--- config.mk ---
export PLATFORM = ihp-sg13g2
export DESIGN_NAME = pe_sequencer
export DESIGN_NICKNAME = d
export VERILOG_FILES = /design/src/rtl/pe_sequencer_pkg.sv /design/src/rtl/pe_sequencer.sv
export SDC_FILE = /design/constraint.sdc
export NUM_CORES = 1
export LEC_CHECK = 0
export ABC_AREA = 0
export ABC_CLOCK_PERIOD_IN_PS = 2000
export BUFFER_PORTS_ARGS = -buffer_cell sg13g2_buf_2
export CELL_PAD_IN_SITES_DETAIL_PLACEMENT = 2
export CELL_PAD_IN_SITES_GLOBAL_PLACEMENT = 2
export CORE_MARGIN = 30
export CORE_UTILIZATION = 36
export DETAILED_ROUTE_END_ITERATION = 8
export PLACE_DENSITY_LB_ADDON = 0.25
export SLEW_MARGIN = 20
export SYNTH_ARGS = -nofsm -noshare
export SYNTH_HDL_FRONTEND = slang
export SYNTH_SLANG_ARGS = --single-unit
--- constraint.sdc ---
create_clock -name clk -period 2 [get_ports clk]
set_input_delay 0.3 -clock clk [delete_from_list [all_inputs] [get_ports clk]]
set_output_delay 0.3 -clock clk [all_outputs]
set_load 0.05 [all_outputs]
--- src/rtl/pe_sequencer_pkg.sv ---
// Shared CNN types for the PE_top packet interface, plus the PE sequencer FSM encoding.
package pe_sequencer_pkg;

  localparam int LANES = 4;
  localparam int DW    = 8;

  typedef enum logic [1:0] {
    INVALID = 2'd0,
    VALID   = 2'd1,
    CNN_FIN = 2'd2
  } PE_STATE;

  typedef struct packed {
    PE_STATE                    PE_state;
    logic [LANES-1:0][DW-1:0]   A;
    logic [DW-1:0]              wrb_data;
    logic [3:0]                 wrb_addr;
    logic [LANES-1:0]           wrb;
    logic [3:0]                 rdb_addr;
  } PE_IN_PACKET;

  typedef struct packed {
    PE_STATE       PE_state;
    logic [DW-1:0] data;
  } PE_OUT_PACKET;

  typedef enum logic [2:0] {
    IDLE,
    LOAD,
    RUN,
    WAIT_RES,
    HOLD_RES
  } pe_seq_state_t;

endpackage

--- src/rtl/pe_sequencer.sv ---
// Drives one PE_top: optional weight load, one kernel window of activations tagged
// CNN_FIN on the last tap, then captures the PE result for an upstream valid/ready port.
module pe_sequencer
  import pe_sequencer_pkg::*;
#(
  parameter int NTAP        = 9,
  parameter int RES_TIMEOUT = 64
) (
  input  logic                     clk,
  input  logic                     reset,
  input  logic                     start,
  input  logic                     load_wt,
  input  logic [LANES-1:0]         wt_lane_mask,
  input  logic                     wt_valid,
  input  logic [DW-1:0]            wt_data,
  output logic                     wt_ready,
  input  logic                     act_valid,
  input  logic [LANES-1:0][DW-1:0] act_data,
  output logic                     act_ready,
  output PE_IN_PACKET              pe_in_pk,
  input  PE_OUT_PACKET             pe_out_pk,
  output logic                     res_valid,
  output logic [DW-1:0]            res_data,
  input  logic                     res_ready,
  output logic                     busy,
  output logic                     err_timeout
);

  localparam int         TW       = (RES_TIMEOUT > 1) ? $clog2(RES_TIMEOUT) : 1;
  localparam logic [3:0] LAST_TAP = 4'(NTAP - 1);
  localparam logic [TW-1:0] TO_LAST = TW'(RES_TIMEOUT - 1);

  pe_seq_state_t    state, state_nxt;
  logic [3:0]       tap;
  logic [TW-1:0]    to_cnt;
  logic [LANES-1:0] mask;
  logic             last_tap;
  logic             pe_fin;

  assign last_tap = (tap == LAST_TAP);
  assign pe_fin   = (pe_out_pk.PE_state == CNN_FIN);

  always_ff @(posedge clk) begin
    // NOTE: sequential state uses non-blocking assignments so every flop samples pre-edge values.
    if (reset) state <= IDLE;
    else       state <= state_nxt;
  end

  always_comb begin
    // NOTE: every output of this block gets a default first, so no path can infer a latch.
    state_nxt = state;
    wt_ready  = 1'b0;
    act_ready = 1'b0;
    case (state)
      IDLE:     if (start) state_nxt = load_wt ? LOAD : RUN;
      LOAD: begin
        wt_ready = 1'b1;
        if (wt_valid && last_tap) state_nxt = RUN;
      end
      RUN: begin
        act_ready = 1'b1;
        if (act_valid && last_tap) state_nxt = WAIT_RES;
      end
      WAIT_RES: begin
        if (pe_fin)                 state_nxt = HOLD_RES;
        else if (to_cnt == TO_LAST) state_nxt = IDLE;
      end
      HOLD_RES: if (res_ready) state_nxt = IDLE;
      default:  state_nxt = IDLE;
    endcase
  end

  assign busy      = (state != IDLE);
  assign res_valid = (state == HOLD_RES);

  // Strobe-like packet fields (wrb, PE_state) default to idle each cycle; payload fields hold.
  always_ff @(posedge clk) begin
    if (reset) begin
      pe_in_pk    <= '0;
      tap         <= '0;
      to_cnt      <= '0;
      mask        <= '0;
      res_data    <= '0;
      err_timeout <= 1'b0;
    end else begin
      pe_in_pk.wrb      <= '0;
      pe_in_pk.PE_state <= INVALID;
      case (state)
        IDLE: begin
          if (start) begin
            mask        <= wt_lane_mask;
            err_timeout <= 1'b0;
            tap         <= '0;
          end
        end
        LOAD: begin
          if (wt_valid) begin
            pe_in_pk.wrb      <= mask;
            pe_in_pk.wrb_data <= wt_data;
            pe_in_pk.wrb_addr <= tap;
            tap               <= last_tap ? 4'd0 : tap + 4'd1;
          end
        end
        RUN: begin
          if (act_valid) begin
            pe_in_pk.A        <= act_data;
            pe_in_pk.rdb_addr <= tap;
            pe_in_pk.PE_state <= last_tap ? CNN_FIN : VALID;
            tap               <= last_tap ? 4'd0 : tap + 4'd1;
            if (last_tap) to_cnt <= '0;
          end
        end
        WAIT_RES: begin
          if (pe_fin)                 res_data    <= pe_out_pk.data;
          else if (to_cnt == TO_LAST) err_timeout <= 1'b1;
          else                        to_cnt      <= to_cnt + TW'(1);
        end
        default: ;
      endcase
    end
  end

endmodule

==> results of run 1 <==
placed cells by master (no fill, tap or decap):
| cell type | n |
|---|---|
| nor2b_1 | 8 |
| nor3_1 | 8 |
| a221oi_1 | 3 |
| nand4_1 | 2 |
| a22oi_1 | 2 |
| nor4_1 | 2 |
| a21oi_1 | 68 |
| nand2_1 | 118 |
| buf_4 | 1 |
| or2_2 | 1 |
| a21o_1 | 3 |
| or2_1 | 2 |
| nor2_2 | 2 |
| and4_1 | 1 |
| o21ai_1 | 8 |
| and3_1 | 5 |
| mux2_1 | 7 |
| nand2b_1 | 2 |
| nand3_1 | 5 |
| buf_2 | 128 |
| nand2b_2 | 1 |
| a21oi_2 | 1 |
| and2_1 | 10 |
| dfrbpq_1 | 80 |
| buf_1 | 30 |
| tiehi | 80 |
| nor2_1 | 14 |
| inv_1 | 7 |
| nand3b_1 | 3 |
| xnor2_1 | 2 |
| nor3_2 | 2 |
| buf_8 | 16 |
metrics by stage:
| stage | power, mW | cells | area, um^2 | hold WS [ps] | setup slack [ps] |
|---|---|---|---|---|---|
| after floorplan | 3.17 | 472 | 7300 | 255 | 810 |
| after global placement | 3.40 | 605 | 8400 | 262 | 649 |
| after detailed placement | 3.44 | 605 | 8400 | 265 | 547 |
| after CTS | 4.47 | 622 | 8790 | 113 | 470 |
| after global routing | 4.63 | 622 | 8790 | 99.6 | 400 |
| final | 4.42 | 622 | 8790 | 129 | 484 |
sequential cells by signal, summed over array words and instances, names as in the netlist:
signal       flops
err_timeout      1
to_cnt           6
state            3
tap              4
pe_in_pk        54
mask             4
res_data         8
where the power goes:
part / internal [mW] / switching, mW / total [mW]
clock network: 0.603 / 0.409 / 1.01
logic: 0.316 / 0.661 / 0.977
registers: 2.37 / 0.0644 / 2.43
final timing paths:
kind | startpoint | endpoint | slack (ps) | cells after the start
min | pe_out_pk[6] | res_data[6] | 130 | 3
min reg2reg | mask[2] | pe_in_pk[6] | 270 | 1
max | state[0] | wt_ready | 480 | 4
max reg2reg | state[0] | pe_in_pk[25] | 540 | 7
critical path, stage by stage, from the launching register on:
cell and delay [ps]:
dfrbpq_1 240, buf_1 150, inv_1 100, nor3_2 180
buf_2 200
Yosys cell counts (all sizes together):
cell	instances
nand2	118
dfrbpq	80
a21oi	69
buf	25
nor2	16
and2	10
nor3	10
nor2b	8
o21ai	8
inv	7
mux2	7
and3	5
nand3	5
a21o	3
a221oi	3
nand2b	3
nand3b	3
or2	3
a22oi	2
nand4	2
nor4	2
xnor2	2
and4	1
tiehi	1
metal layers:
metal   vias up  wire length, um  track usage
Metal2     1447             9820        0.157
Metal3       12             7900       0.0986
Metal4        0               43            0
Metal5        -                0            0
Metal1     1753                -            -
layout make-up:
class                           instances  area (um^2)  area share
Timing Repair Buffer                  158         1380       0.157
Multi-Input combinational cell        280         2480       0.282
Sequential cell                        80         3920       0.446
Inverter                                7         38.1     0.00434
Tie cell                               80          581      0.0661
Clock buffer                           17          392      0.0446
kinds of logic (layout without fill, tap and decap cells):
logic type,after synthesis,in the layout,share of synthesized area
and+or+nand+nor,186,186,0.225
AOI/OAI and AO/OA,85,85,0.120
DFF,80,80,0.583
buffers and inverters,32,182,0.0475
muxes,7,7,0.0189
xor gates and xnor gates,2,2,0.00432
other,1,80,0.00108
==> results.ini, run 1 <==
[outcome]
outcome = finished with violations
violations = fanout limit

[cts]
cts_setup_buffers = 0
clock_latency_ps = 340
cts_hold_repair.buffers = 0
cts.path.max_buffers = 2
cts-resized-gates = 0
cts.clk_slew.worst_paths_ps = 40
htreeDepth = 4
cts_root_buffer = buf_4
numCtsBuffers = 17
cts_sinks = 80
tritoncts = built

[synthesis]
synth_area_leader_cell = dfrbpq_1
synth_top_area_share = 0.583
synthCells = 393
avgSynthCellArea_um2 = 17.1
netlist_area_um2 = 6720
ys_ff_latch = 80
synth_seq_area_share = 0.583
synthTopCellsByArea = dfrbpq_1 (58%), nand2_1 (13%), a21oi_1 (9.2%)
synth.yosys.warnings = 1
ys_types = 32

[drt]
viasPerCell = 5.16
routed_wl_um = 17800
first_pass_iters = 4
antenna_left = 0
drt_iter0_markers = 139
vias = 3212
routedWlPerCell_um = 28.6
drc = 0

[pwr]
p_per_area_nw_per_um2 = 503
peakVddDrop_mv = 10.4
p_leak_nw = 625

[critical_path]
start_kind = register
arrival_ps = 1220
path_max_fanout = 6
crit_path_end_kind = output port
critPathRequiredTime_ps = 1700
path_class = register to output port

[floorplanning]
ios = 128
initial_core_util = 0.362
core_region_area_um2 = 18600
dieArea_um2 = 38700
taps = 0
fp.dieW_um = 197
rows = 36
chipHeight_um = 197

[sta]
worstMarginPinSlew_ps = 349
skew_ps = 5.21
fmax_mhz = 660
fin_tns_setup_ps = 0
hold_viol = 0
finalMaxSlewViolations = 0
fanout_violations = 1
final.min_clock_period_ps = 1520
relSlewSlack = 0.861
setup_viol = 0
final.period_utilization = 0.758
rsz0062_at_grt = no

[grt]
grt_pass1_wl_um = 26700
grt_max_degree = 17
grt-ovfl-total = 0
grt_pass1_vias = 3623
grt_antenna_before_repair = 0
grt_usage = 0.0623

[final_layout]
drive_gt1_frac = 0.244
diodes = 0
num-fill-cells = 1267
area_delta_synth_final_pct = 30.7
final_util = 0.474
nets = 685

[placement]
place.gp.congestion = 0.568
dpl.hpwl_um = 14700
port_buffers = 127

[min_path]
hold_class = primary input to register

[flow_run]
maxCapViolCount = 0

(Power assumes the default switching activity.)
==> inputs of run 2 (changes only) <==
- ABC_AREA: 0 -> 1
- ABC_CLOCK_PERIOD_IN_PS: 2000 -> 1440
- CORE_UTILIZATION: 36 -> 32
- clock period: 2 -> 1.44 ns (I/O delays scaled with it)
==> results.ini, run 2 <==
[sta]
final.min_clock_period_ps = 1270
hold_viol = 0
final.period_utilization = 0.885
fin_tns_setup_ps = 0
fanout_violations = 1
worstMarginPinSlew_ps = 217
skew_ps = 8.93
setup_viol = 0
fmax_mhz = 785
finalMaxSlewViolations = 0
rsz0062_at_grt = no
relSlewSlack = 0.913

[pwr]
p_leak_nw = 710
peakVddDrop_mv = 21.6
p_per_area_nw_per_um2 = 865
fin_total_pwr_mw = 7.88

[floorplanning]
dieArea_um2 = 41300
chipHeight_um = 203
core_region_area_um2 = 19900
rows = 37
fp.dieW_um = 203
initial_core_util = 0.329
ios = 128
taps = 0

[drt]
wl_metal4_um = 7
drt_iter0_markers = 98
drc = 0
routed_wl_um = 17500
routedWlPerCell_um = 27.2
vias = 3207
viasPerCell = 5.00
wl_metal2_um = 9990
antenna_left = 0
first_pass_iters = 4
metal3_length_um = 7470

[outcome]
violations = fanout limit
outcome = finished with violations

[cts]
cts_hold_repair.buffers = 0
htreeDepth = 4
cts.path.max_buffers = 2
tritoncts = built
cts-resized-gates = 0
numCtsBuffers = 17
clock_latency_ps = 300
cts_sinks = 80
cts_setup_buffers = 0
cts_root_buffer = buf_8
cts.clk_slew.worst_paths_ps = 30

[final_layout]
diodes = 0
regMostFlops = pe_in_pk
finalInstanceArea_um2 = 9110
area_delta_synth_final_pct = 38.9
largest_reg_flops = 54
layout_common_cells = buf_2 (130), dfrbpq_1 (80), tiehi (80), inv_1 (78), a21oi_1 (71)
reg.largest.list = pe_in_pk x54, res_data x8, to_cnt x6
fin_cells = 641
nets = 704
drive_gt1_frac = 0.253
layout_commonest_cell = buf_2
final_util = 0.457

[synthesis]
ys_types = 24
synth_top_area_share = 0.598
synth_top_cells_by_count = dfrbpq_1 (80), inv_1 (78), a21oi_1 (71), o21ai_1 (66), nand2_1 (21)
synthCells = 404
yosysMostFrequentCell = dfrbpq_1
synthTopCellsByArea = dfrbpq_1 (60%), a21oi_1 (9.8%), o21ai_1 (9.1%)
synth_area_leader_cell = dfrbpq_1
synth.yosys.warnings = 1
netlist_area_um2 = 6560
avgSynthCellArea_um2 = 16.2
synth_flop_cell = dfrbpq_1
ys_ff_latch = 80
synth_seq_area_share = 0.598

[critical_path]
path_class = register to register
critPathRequiredTime_ps = 1610
r2r-end = pe_in_pk[30]
crit_start = state[1]
crit_path_end_kind = register
reg2reg_from = state[1]
reg2regPathDepth = 7
arrival_ps = 1440
crit_path_end = pe_in_pk[30]
start_kind = register
path_max_fanout = 8
rrSetupSlack_ps = 170

[flow_run]
maxCapViolCount = 0

[placement]
dpl.hpwl_um = 14600
place.gp.congestion = 0.552
place_area_um2 = 8360
port_buffers = 127
dpl.cell_count = 624

[min_path]
hold_class = primary input to register

[grt]
grt_usage = 0.0565
grt_pass1_vias = 3631
grt_antenna_before_repair = 0
grt-ovfl-total = 0
grt_pass1_wl_um = 25800
grt_max_degree = 17

run 2: cell types whose count changed after synthesis, moves of 5 or more:
cell,before,now
inv_1,7,78
nand3_1,5,14
buf_4,8,2
and2_1,10,2
nand2_1,118,21
buf_2,5,11
o21ai_1,8,66
and3_1,5,0
mux2_1,7,0
run 2: worst max-delay path: stages (launching register included):
cell and delay [ps]:
dfrbpq_1 260, inv_1 120, nor3_2 170, nand2_1 90, buf_1 160, buf_1 170, o21ai_1 130, a21oi_1 50
run 2: power breakdown:
part | internal (mW) | total, mW | switching (mW)
Sequential | 3.56 | 3.72 | 0.154
Combinational | 0.514 | 1.80 | 1.28
Clock | 1.66 | 2.37 | 0.710
Total | 5.74 | 7.88 | 2.15
run 2: how the worst min path moves through the flow:
stage / slack (ps) / depth (start not counted) / to / from
floorplan: 260 / 2 / pe_in_pk[4] / mask[0]
global placement: 270 / 2 / pe_in_pk[6] / mask[2]
detailed placement: 270 / 2 / pe_in_pk[6] / mask[2]
CTS: 110 / 3 / pe_in_pk[39] / act_data[19]
global route: 100 / 3 / res_data[7] / pe_out_pk[7]
finish: 130 / 3 / pe_in_pk[39] / act_data[19]
run 2: through the flow:
step                setup WS [ps]  hold slack [ps]
floorplan                     178              259
global placement              214              268
detailed placement            162              269
CTS                           156              107
global route                 56.8             97.0
finish                        166              126
run 2: area by class of cell:
type                            instances  area, um^2
Fill cell                            1331       10800
Sequential cell                        80        3920
Multi-Input combinational cell        222        2010
Timing Repair Buffer                  162        1410
Clock buffer                           17         749
Tie cell                               80         581
Inverter                               80         439
run 2: logic make-up after synthesis:
family | Yosys count | synth area share
flip-flops | 80 | 0.598
AO/OA/AOI/OAI | 140 | 0.196
other | 1 | 0.00111
AND/OR/NAND/NOR | 81 | 0.108
buffers and inverters | 101 | 0.0954
XOR/XNOR | 1 | 0.00221
run 2: per-layer routing:
layer	global-route usage	up-vias	share of wire
Metal1	-	1773	-
Metal3	0.0877	2	0.43
Metal2	0.144	1432	0.57
Metal5	0	-	0
Metal4	0	0	0.00040
==> inputs of run 3 (changes only) <==
- REMOVE_ABC_BUFFERS: not set -> 1
==> results.ini, run 3 (same netlist as run 2, synthesis figures left out) <==
[cts]
clock_latency_ps = 290
htreeDepth = 4
cts_sinks = 80
cts_root_buffer = buf_8
cts.clk_slew.worst_paths_ps = 30
tritoncts = built
cts_hold_repair.buffers = 0
cts.path.max_buffers = 2
numCtsBuffers = 17

[placement]
place_area_um2 = 8360
dpl.hpwl_um = 15100
port_buffers = 127
pre_cts_slack_ps = 114
place.gp.congestion = 0.559

[drt]
vias = 3194
routed_wl_um = 18200
routedWlPerCell_um = 28.4
viasPerCell = 4.98
drc = 0
drt_iter0_markers = 102
first_pass_iters = 4
antenna_left = 0

[sta]
final.period_utilization = 0.906
fanout_violations = 1
hold_viol = 0
fin_ws_ps = 135
final.min_clock_period_ps = 1310
skew_ps = 1.87
fmax_mhz = 766
setup_viol = 0
rsz0062_at_grt = no
fin_hold_ws_ps = 127
finalMaxSlewViolations = 0
worstMarginPinSlew_ps = 220
relSlewSlack = 0.912

[critical_path]
path_max_fanout = 8
r2r-end = pe_in_pk[36]
crit_path_end_kind = register
reg2reg_from = state[1]
cp_cell_sequence = inv_1 > nor3_2 > nand2_1 > buf_2 > buf_1 > o21ai_1 > a21oi_1
critPathRequiredTime_ps = 1610
start_kind = register
path_delay_family = buffers and inverters
rrSetupSlack_ps = 130
cp_slowest_stage_delay_ps = 250
crit_path_top_delay_cell = dfrbpq_1
crit_buf_inv = 3
arrival_ps = 1470
path_class = register to register
reg2regPathDepth = 7

[floorplanning]
taps = 0
initial_core_util = 0.329
chipHeight_um = 203
rows = 37
ios = 128
dieArea_um2 = 41300
core_region_area_um2 = 19900
fp.dieW_um = 203

[final_layout]
largest_reg_flops = 54
multiInputGateArea_um2 = 2010
final_util = 0.457
area_delta_synth_final_pct = 39.0
finalInstanceArea_um2 = 9120
seqCellArea_um2 = 3920
num-fill-cells = 1328
layout_common_cells = buf_2 (133), dfrbpq_1 (80), tiehi (80), inv_1 (78), a21oi_1 (71)
drive_gt1_frac = 0.257
nets = 704
regMostFlops = pe_in_pk
diodes = 0
layout_commonest_cell = buf_2
reg.largest.list = pe_in_pk x54, res_data x8, to_cnt x6

[pwr]
fin_total_pwr_mw = 7.89
peakVddDrop_mv = 8.25
p_per_area_nw_per_um2 = 866
p_leak_nw = 710

[grt]
grt-ovfl-total = 0
grt_pass1_wl_um = 27300
grt_max_degree = 17
grt_usage = 0.0595
grt_pass1_vias = 3644
grt_antenna_before_repair = 0

[min_path]
hold_class = primary input to register
hold_start = reset
worstHoldEndpoint = pe_in_pk[5]
hold_depth = 2

[outcome]
outcome = finished with violations
violations = fanout limit

[flow_run]
maxCapViolCount = 0

## run 3: cell count changes in the layout (fill, tap and decap cells not counted)
| cell | delta |
|---|---|
| buf_1 | -3 |
| buf_2 | +3 |
| nand2_1 | -1 |
| nand2_2 | +1 |
| nor3_1 | +1 |
| nor3_2 | -1 |
## run 3: how the worst max path moves through the flow
stage	slack, ps	end	depth (start not counted)	from
finish	130	pe_in_pk[36]	7	state[1]
global route	10	pe_in_pk[46]	7	state[1]
CTS	90	pe_in_pk[1]	7	state[1]
detailed placement	110	pe_in_pk[36]	7	state[1]
global placement	150	pe_in_pk[52]	6	state[1]
floorplan	-820	pe_in_pk[0]	5	state[1]
## run 3: routing by layer
metal / GRT usage / wire [um]
Metal5: 0 / 0
Metal3: 0.0944 / 7950
Metal2: 0.149 / 10200
Metal4: 0 / 9
## run 3: stage by stage
stage               setup TNS (ps)  std cells
floorplan                   -37730        462
global placement                 0        624
detailed placement               0        624
CTS                              0        641
global route                     0        641
finish                           0        641
## run 3: final cells by class
type	instances	area share
Clock buffer	17	0.0822
Tie cell	80	0.0637
Sequential cell	80	0.430
Multi-Input combinational cell	222	0.221
Timing Repair Buffer	162	0.155
Inverter	80	0.0482
## run 3: worst reg2reg max path: cells and delay by family (launching register included)
family	cells	stage delay, ps
buffers and inverters	3	460
AND/OR/NAND/NOR	2	280
flip-flops	1	250
AO/OA/AOI/OAI	2	200
## run 3: what timing repair did
item                       4_1_cts  5_1_grt
setup endpoints to repair        0        3
gates resized for setup          0        2
setup buffers                    0        0
## run 3: report_power, final
group | switching [mW] | internal [mW]
sequential | 0.150 | 3.56
combinational | 1.29 | 0.514
clock | 0.718 | 1.66
